[src/rtl/cd_limit_calc.sv]
// Converts a requested output frequency into the clock-divider half-period word.
// The quotient CLK_FREQ / (2*freq) is formed by bit-serial restoring division, then clamped to WIDTH.
module cd_limit_calc #(
  parameter int CLK_FREQ   = 50_000_000,
  parameter int WIDTH      = 32,
  parameter int FREQ_WIDTH = 32
) (
  input  logic                  clk,
  input  logic                  rst,
  input  logic                  req_valid,
  input  logic [FREQ_WIDTH-1:0] req_freq,
  output logic                  req_ready,
  output logic [WIDTH-1:0]      limit,
  output logic                  limit_valid,
  output logic                  err,
  output logic                  sat,
  output logic                  busy
);

  localparam int DIV_BITS = $clog2(CLK_FREQ + 1);
  localparam int RW       = (DIV_BITS + 1 > FREQ_WIDTH + 1) ? DIV_BITS + 1 : FREQ_WIDTH + 1;
  localparam int CW       = $clog2(DIV_BITS);
  localparam logic [DIV_BITS-1:0] DIVIDEND  = DIV_BITS'(CLK_FREQ);
  localparam logic [WIDTH-1:0]    LIMIT_RST = WIDTH'(CLK_FREQ / 2);
  localparam logic [CW-1:0]       CNT_TOP   = CW'(DIV_BITS - 1);

  typedef enum logic [1:0] {IDLE, CHECK, DIVIDE, FINISH} state_t;

  state_t                state_reg, state_next;
  logic [FREQ_WIDTH-1:0] freq_reg, freq_next;
  logic [RW-1:0]         divisor_reg, divisor_next;
  logic [RW-1:0]         rem_reg, rem_next;
  logic [DIV_BITS-1:0]   quot_reg, quot_next;
  logic [CW-1:0]         cnt_reg, cnt_next;
  logic [WIDTH-1:0]      limit_reg, limit_next;
  logic                  limit_valid_reg, limit_valid_next;
  logic                  err_reg, err_next;
  logic                  sat_reg, sat_next;

  logic [RW-1:0]    rem_shift;
  logic             rem_ge;
  logic             q_zero;
  logic             q_over;
  logic [WIDTH-1:0] q_fit;

  assign rem_shift = {rem_reg[RW-2:0], DIVIDEND[cnt_reg]};
  assign rem_ge    = (rem_shift >= divisor_reg);
  assign q_zero    = (quot_reg == '0);

  // Quotient bits beyond WIDTH only exist when the clock is fast relative to the limit width.
  generate
    for (genvar gi = 0; gi < WIDTH; gi++) begin : g_fit
      if (gi < DIV_BITS) begin : g_bit
        assign q_fit[gi] = quot_reg[gi];
      end else begin : g_pad
        assign q_fit[gi] = 1'b0;
      end
    end
    if (DIV_BITS > WIDTH) begin : g_over
      assign q_over = |quot_reg[DIV_BITS-1:WIDTH];
    end else begin : g_no_over
      assign q_over = 1'b0;
    end
  endgenerate

  always_comb begin
    state_next       = state_reg;
    freq_next        = freq_reg;
    divisor_next     = divisor_reg;
    rem_next         = rem_reg;
    quot_next        = quot_reg;
    cnt_next         = cnt_reg;
    limit_next       = limit_reg;
    limit_valid_next = 1'b0;
    err_next         = 1'b0;
    sat_next         = 1'b0;
    case (state_reg)
      IDLE: begin
        if (req_valid) begin
          freq_next  = req_freq;
          state_next = CHECK;
        end
      end
      CHECK: begin
        if (freq_reg == '0) begin
          err_next   = 1'b1;
          state_next = IDLE;
        end else begin
          divisor_next = RW'({freq_reg, 1'b0});
          rem_next     = '0;
          quot_next    = '0;
          cnt_next     = CNT_TOP;
          state_next   = DIVIDE;
        end
      end
      DIVIDE: begin
        rem_next  = rem_ge ? (rem_shift - divisor_reg) : rem_shift;
        quot_next = {quot_reg[DIV_BITS-2:0], rem_ge};
        cnt_next  = cnt_reg - CW'(1);
        if (cnt_reg == '0) state_next = FINISH;
      end
      FINISH: begin
        limit_valid_next = 1'b1;
        state_next       = IDLE;
        if (q_zero) begin
          limit_next = WIDTH'(1);
          sat_next   = 1'b1;
        end else if (q_over) begin
          limit_next = '1;
          sat_next   = 1'b1;
        end else begin
          limit_next = q_fit;
        end
      end
      default: state_next = IDLE;
    endcase
  end

  always_ff @(posedge clk) begin
    if (rst) begin
      state_reg       <= IDLE;
      freq_reg        <= '0;
      divisor_reg     <= '0;
      rem_reg         <= '0;
      quot_reg        <= '0;
      cnt_reg         <= '0;
      limit_reg       <= LIMIT_RST;
      limit_valid_reg <= 1'b0;
      err_reg         <= 1'b0;
      sat_reg         <= 1'b0;
    end else begin
      state_reg       <= state_next;
      freq_reg        <= freq_next;
      divisor_reg     <= divisor_next;
      rem_reg         <= rem_next;
      quot_reg        <= quot_next;
      cnt_reg         <= cnt_next;
      limit_reg       <= limit_next;
      limit_valid_reg <= limit_valid_next;
      err_reg         <= err_next;
      sat_reg         <= sat_next;
    end
  end

  assign req_ready   = (state_reg == IDLE);
  assign busy        = (state_reg != IDLE);
  assign limit       = limit_reg;
  assign limit_valid = limit_valid_reg;
  assign err         = err_reg;
  assign sat         = sat_reg;

endmodule

[config.mk]
export PLATFORM = ihp-sg13g2
export DESIGN_NAME = cd_limit_calc
export DESIGN_NICKNAME = d
export VERILOG_FILES = /design/src/rtl/cd_limit_calc.sv
export SDC_FILE = /design/constraint.sdc
export NUM_CORES = 1
export LEC_CHECK = 0
export ABC_AREA = 1
export BUFFER_PORTS_ARGS = -buffer_cell sg13g2_buf_2
export CORE_MARGIN = 20
export CORE_UTILIZATION = 60
export CTS_CLUSTER_DIAMETER = 50
export DETAILED_ROUTE_END_ITERATION = 12
export PLACE_DENSITY = 0.86
export SETUP_SLACK_MARGIN = 0.5
export SLEW_MARGIN = 20
export SYNTH_ARGS = -nofsm -noshare
export SYNTH_HDL_FRONTEND = slang
export SYNTH_SLANG_ARGS = --single-unit
[constraint.sdc]
create_clock -name clk -period 2.8 [get_ports clk]
set_input_delay 0.14 -clock clk [delete_from_list [all_inputs] [get_ports clk]]
set_output_delay 0.14 -clock clk [all_outputs]
set_load 0.02 [all_outputs]
==> key figures, run 1 <==
Outcome
  – Status: finished, violations left
  – Violated checks: max-fanout violations, negative setup slack

Global routing
  – First-pass GRT wire length: 45300 µm
  – Pin count of the biggest net entering global routing: 17
  – Vias in the first global route: 7277
  – Initial antenna violation count: 0
  – Total grt overflow: 0
  – Tot GR Track Use: 9.72%

Floorplanning
  – Full die area: 39400 µm²
  – Chip height: 198 µm
  – I/O pin count: 72
  – Die W: 198 µm
  – Cell Rows: 41
  – Starting density of the core: 61.5%
  – Tap cells: 0
  – Core ar.: 24500 µm²

Setup path
  – R2r endpoint: rem_reg[30]
  – Most used cell, CP: nand2_2
  – CP Class: flop to flop
  – Worst reg2reg setup slack: -10 ps
  – Critical path startpoint category: flop
  – Worst EP required: 3040 ps
  – Worst r2r src: rem_reg[1]
  – Setup crit start: rem_reg[1]
  – CP Max Fanout: 8
  – CP endpoint kind: flop
  – CP endpoint: rem_reg[30]
  – Worst R2R Path Depth: 35
  – CP max stage cell: dfrbpq_2
  – Crit path largest cell delay: 210 ps
  – Critical path arrival: 3050 ps

STA
  – Slew HR: 78.8%
  – Fin. Hold Viols: 0
  – Final setup margin: -10.1 ps
  – RSZ-0062 raised after global routing: yes
  – Max-fanout violation count: 1
  – Worst slew pin tran: 533 ps
  – Fin Clk Skew: 5.65 ps
  – Min Tclk post-route: 2810 ps
  – Period utilisation layout: 100%
  – Final-report setup violation count: 2
  – Slew Limit Fails: 0
  – Peak Freq: 0.356 GHz

Clock tree
  – Clock root buffer: buf_8
  – CTS tree: built
  – CTS H-tree lvls: 5
  – Worst-Skew Late Latency: 370 ps
  – CTS Buffer Depth: 3
  – Reg clk slew, reported paths: 30 ps
  – Total CTS buffers: 49
  – Clock sink count: 159

Power and ir drop
  – Peak VDD IR: 5.92 mV
  – Power per cell area: 373 nW/µm²
  – Pleak: 472 nW
  – Total Power Consumption: 7.23 mW

Layout
  – Ratio of cells with drive above 1 in the final layout: 14.9%
  – Ant diodes: 0
  – Area Overhead vs Synth: 28.8%
  – Design area: 19400 µm²
  – Nets: 1382

Synthesis
  – XOR/XNOR share of the synthesized area: 2.80%
  – Mux contribution to synthesized area: 0%
  – Top cell type's share of synthesized area: 51.7%
  – Complex-gate fraction of the synthesized area: 20.2%
  – Top cells by area, synth: dfrbpq_1, a21oi_1, o21ai_1, nand2_1, nor2_1
  – Syn avg cell area: 15.1 µm²
  – Synth cell types: 27
  – Cell area after synthesis: 15100 µm²
  – Simple-gate share of the synthesized area: 16.6%
  – Sequential fraction of the synthesis area: 51.7%
  – Yosys top cell by area: dfrbpq_1
  – #FFs+latches synth: 159
  – Post-Syn Instances: 998
  – Largest family of logic cells by synthesized area: compound AO/OA/AOI/OAI gates
  – Yosys warnings: 1

Place
  – HPWL Detailed: 20100 µm
  – Routability congestion estimate: 0.514
  – I/O Buffers: 65
  – Placed Area: 16800 µm²

Hold path
  – Hold WC Path Type: input pin to flop

Route
  – Post-DRT Antenna Nets: 0
  – Vias per cell: 5.72
  – DR WL/cell: 22.5 µm
  – Initial drt markers: 497
  – Drt first pass iters: 4
  – Vias: 7714
  – DRC: 0
  – Routed WL: 30300 µm

Flow run
  – Max Cap Viol: 0
## synthesized netlist by cell type
cell,n
nor2_1,84
buf_2,4
and2_1,4
a22oi_1,32
dfrbpq_1,159
nand4_1,5
nand2b_1,27
nor2b_1,9
nor4_1,15
nand2_1,93
a21oi_2,1
o21ai_1,124
a21oi_1,172
tiehi,1
nand3_1,16
buf_1,55
xor2_1,16
tielo,1
inv_1,111
inv_2,3
nor2_2,2
buf_16,3
nand2b_2,1
xnor2_1,13
buf_8,4
nand2_2,33
nor3_1,10
## stage by stage
stage               TNS, ps  util, %  cells  hold slack [ps]  setup slack (ps)
global placement          0     68.6   1241              276               116
finish                -19.0     79.2   1348             30.9             -10.1
floorplan                 0        -   1161              264               404
CTS                       0     77.2   1329             15.1              94.4
global route          -6660     79.2   1348             23.0              -254
detailed placement    -13.3     68.6   1241              281             -8.09
## critical path, delay by kind of cell (launching register included)
| family | cells | cell delay (ps) |
|---|---|---|
| flops | 1 | 210 |
| buf+inv | 2 | 190 |
| simple gates | 30 | 1980 |
| compound gates | 3 | 330 |
## kinds of logic (layout without fill, tap and decap cells)
group                     Yosys count  in the layout
other                               2            165
and+or+nand+nor                   299            299
DFF                               159            159
xor gates and xnor gates           29             29
buffers and inverters             180            367
AOI/OAI and AO/OA                 329            329
## timing repair
item,4_1_cts,5_1_grt
pin swaps,2,26
setup endpoints to repair,32,38
setup buffers,5,19
endpoints found under the hold margin,32,0
gates resized for setup,8,52
hold buffers,31,0
## layout by cell type, fill, tap and decap left out, types with 4 or more instances in the layout
| cell | instances |
|---|---|
| xnor2_1 | 13 |
| nor4_1 | 15 |
| buf_2 | 65 |
| nor3_1 | 10 |
| dfrbpq_2 | 4 |
| buf_16 | 18 |
| and2_1 | 4 |
| a22oi_1 | 32 |
| nand2b_1 | 27 |
| a21oi_2 | 21 |
| tiehi | 159 |
| dfrbpq_1 | 155 |
| nand2_1 | 86 |
| xor2_1 | 16 |
| nor2b_1 | 9 |
| nor2_1 | 83 |
| nand3_1 | 16 |
| o21ai_1 | 124 |
| dlygate4sd3_1 | 31 |
| a21oi_1 | 152 |
| tielo | 6 |
| buf_8 | 46 |
| buf_1 | 92 |
| nand4_1 | 5 |
| nand2_2 | 40 |
| inv_1 | 112 |
## how the worst min path moves through the flow
| stage | from | to | slack, ps | depth (start not counted) |
|---|---|---|---|---|
| detailed placement | limit[9] | limit[9] | 280 | 2 |
| floorplan | req_valid | state_reg[0] | 260 | 2 |
| global placement | limit[8] | limit[8] | 280 | 2 |
| global route | req_freq[18] | freq_reg[18] | 20 | 3 |
| CTS | req_freq[27] | freq_reg[27] | 20 | 3 |
| finish | req_freq[18] | freq_reg[18] | 30 | 3 |
## power breakdown
part           internal, mW  switching [mW]
Clock                  1.70           0.771
Sequential             3.31          0.0859
Combinational         0.557           0.805
Total                  5.57            1.66
## cell type report
class,count,area (µm²)
multi-input cells,657,6100
fillers,949,5080
repair buffers,201,2150
clock inverters,1,5.44
tie cells,165,1200
clock buffers,51,1520
flip-flops and latches,159,7800
inverters,114,626
## routing by layer
| layer | global-route usage, % | wire length (µm) |
|---|---|---|
| Metal3 | 14.6 | 12200 |
| Metal2 | 25.3 | 16000 |
| Metal4 | 0.193 | 2000 |
| Metal5 | 0 | 65 |
Power figures use the tool's default switching activity.
==> run 2: changes to the inputs <==
--- a/config.mk
+++ b/config.mk
@@ -11,7 +11,7 @@
 export CORE_UTILIZATION = 60
 export CTS_CLUSTER_DIAMETER = 50
 export DETAILED_ROUTE_END_ITERATION = 12
-export PLACE_DENSITY = 0.86
+export PLACE_DENSITY = 0.84
 export SETUP_SLACK_MARGIN = 0.5
 export SLEW_MARGIN = 20
 export SYNTH_ARGS = -nofsm -noshare
==> run 2 against run 1 <==
Against the previous run:
- the run still ends with max-fanout violations, negative setup slack unresolved
- critical path type unchanged
- utilization rose by 4.3 points
- via count is 21% higher
- combinational power grew 46%
- highest routed layer unchanged
- die area unchanged
- largest cell class unchanged
- cell area grew 5.5%
- clock-buffer cell count is 1 lower
- maximum frequency shrank 14%
- flip-flop and latch count unchanged
==> key figures, run 2 (synthesis gave the netlist of run 1 again) <==
STA
  – Worst slew pin tran: 349 ps (-183 ps)
  – Final setup margin: -484 ps (-474 ps)
  – Fin. Hold Viols: 0 (unchanged)
  – Final-report setup violation count: 32 (+30)
  – Max-fanout violation count: 1 (unchanged)
  – Period utilisation layout: 117% (+17 points)
  – RSZ-0062 raised after global routing: yes
  – Peak Freq: 0.305 GHz (-14%)
  – Min Tclk post-route: 3280 ps (+474 ps)
  – Slew HR: 86.1% (+7.3 points)
  – Fin Clk Skew: 21.6 ps (+15.9 ps)
  – Slew Limit Fails: 0 (unchanged)
  – Final setup TNS: -13240 ps (-13230 ps)

Layout
  – Most frequent cells in the layout: buf_1, tiehi, dfrbpq_1
  – Area Overhead vs Synth: 35.8%
  – Fillers: 772 (-19%)
  – Ant diodes: 0 (unchanged)
  – Ratio of cells with drive above 1 in the final layout: 16.7% (+1.8 points)
  – Non-Filler Instances: 1472 (+9.2%)
  – Most common cell after layout, fill and taps aside: buf_1
  – Nets: 1507 (+9.0%)

Clock tree
  – Total CTS buffers: 49 (unchanged)
  – CTS tree: built
  – Worst-Skew Late Latency: 380 ps (about the same)
  – CTS Buffer Depth: 3 (unchanged)
  – Reg clk slew, reported paths: 30 ps (about the same)
  – CTS H-tree lvls: 5 (unchanged)
  – Clock sink count: 159 (unchanged)
  – Clock root buffer: buf_8

Route
  – Post-DRT Antenna Nets: 0 (unchanged)
  – Routed WL: 40500 µm (+34%)
  – Drt first pass iters: 5 (+1)
  – Vias per cell: 6.34 (+11%)
  – Vias: 9337 (+21%)
  – Wire length on Metal3: 14800 µm (+21%)
  – Metal2 Wirelength: 19100 µm (+19%)
  – Initial drt markers: 1054 (+110%)
  – DRC: 0 (unchanged)
  – DR WL Metal4: 6450 µm (+220%)
  – DR WL/cell: 27.5 µm (+22%)

Place
  – Inst Count DP: 1237 (-0.32%)
  – I/O Buffers: 65 (unchanged)
  – Setup WS pre-CTS: 59.8 ps (+67.9 ps)
  – HPWL Detailed: 20500 µm (+2.1%)
  – Routability congestion estimate: 0.511 (-0.55%)

Power and ir drop
  – Pleak: 442 nW (-6.2%)
  – Power per cell area: 386 nW/µm² (+3.5%)
  – Total Power Consumption: 7.89 mW (+9.1%)
  – Peak VDD IR: 6.68 mV (+13%)

Floorplanning
  – Tap cells: 0 (unchanged)
  – I/O pin count: 72 (unchanged)
  – Die W: 198 µm (unchanged)
  – Starting density of the core: 61.5% (unchanged)
  – Chip height: 198 µm (unchanged)
  – Cell Rows: 41 (unchanged)
  – Full die area: 39400 µm² (unchanged)
  – Core ar.: 24500 µm² (unchanged)

Global routing
  – First-pass GRT wire length: 56300 µm (+24%)
  – Total grt overflow: 0 (unchanged)
  – Tot GR Track Use: 12.3% (+2.6 points)
  – Pin count of the biggest net entering global routing: 17 (unchanged)
  – Vias in the first global route: 8549 (+17%)
  – Initial antenna violation count: 0 (unchanged)

Setup path
  – CP Max Fanout: 2 (-6)
  – Crit path largest cell delay: 240 ps (+30 ps)
  – Worst R2R Path Depth: 38 (+8.6%)
  – Most used cell, CP: buf_1
  – CP Class: flop to flop
  – Critical path startpoint category: flop
  – Critical path arrival: 3540 ps (+490 ps)
  – CP endpoint kind: flop
  – Worst EP required: 3060 ps (+20 ps)
  – CP max stage cell: o21ai_1

Flow run
  – Max Cap Viol: 0 (unchanged)

Hold path
  – Hold WC Path Type: input pin to flop
  – Hold Path Stages: 3 (unchanged)

Outcome
  – Violated checks: max-fanout violations, negative setup slack
  – Status: finished, violations left
[run 2: changes by cell type in the layout (fill, tap and decap cells not counted), sizes merged]
| cell | change |
|---|---|
| buf | +123 |
| dlygate4sd3 | +1 |
[run 2: area by class of cell]
| type | instances | area, µm² | share of cell area [%] |
|---|---|---|---|
| clock buffer | 50 | 1510 | 7.39 |
| clock inverter | 1 | 5.44 | 0.0266 |
| timing repair buffer | 326 | 3110 | 15.2 |
| tie | 165 | 1200 | 5.85 |
| inverter | 114 | 639 | 3.12 |
| sequential | 159 | 7790 | 38.1 |
| multi-input combinational | 657 | 6200 | 30.3 |
[run 2: final timing paths]
check,start,end,slack [ps]
min reg2reg,limit[8],limit[8],290
min,req_freq[14],freq_reg[14],40
max,divisor_reg[2],rem_reg[5],-480
max reg2reg,divisor_reg[2],rem_reg[5],-480
[run 2: power by group]
part           internal, mW  switching [mW]
registers              3.31          0.0975
logic                 0.859            1.13
clock network          1.70           0.799
[run 2: metrics by stage]
step	utilization (%)	hold slack [ps]	area, µm²
finish	83.6	42.9	20500
CTS	82.3	13.2	20100
global placement	68.7	276	16800
detailed placement	68.7	282	16800
global route	83.6	-6.48	20500
floorplan	-	264	16200
[run 2: worst max-delay path, delay by kind of cell, from the launching register on]
family / cells / cell delay [ps]
flip-flops: 1 / 180
AO/OA/AOI/OAI: 4 / 470
buffers and inverters: 29 / 2040
AND/OR/NAND/NOR: 5 / 460
[run 2: metal layers]
metal / up-vias / part of all wire, % / GRT usage [%]
Metal1: 4219 / - / -
Metal2: 4245 / 47 / 32.9
Metal3: 838 / 36 / 16.3
Metal4: 35 / 16 / 2.38
Metal5: - / 0.44 / 0
[run 2: what timing repair did]
action,in CTS,in global routing
hold buffers,32,0
endpoints found under the hold margin,36,0
gates resized for setup,45,52
setup buffers,136,16
pin swaps,31,36
setup endpoints to repair,32,55
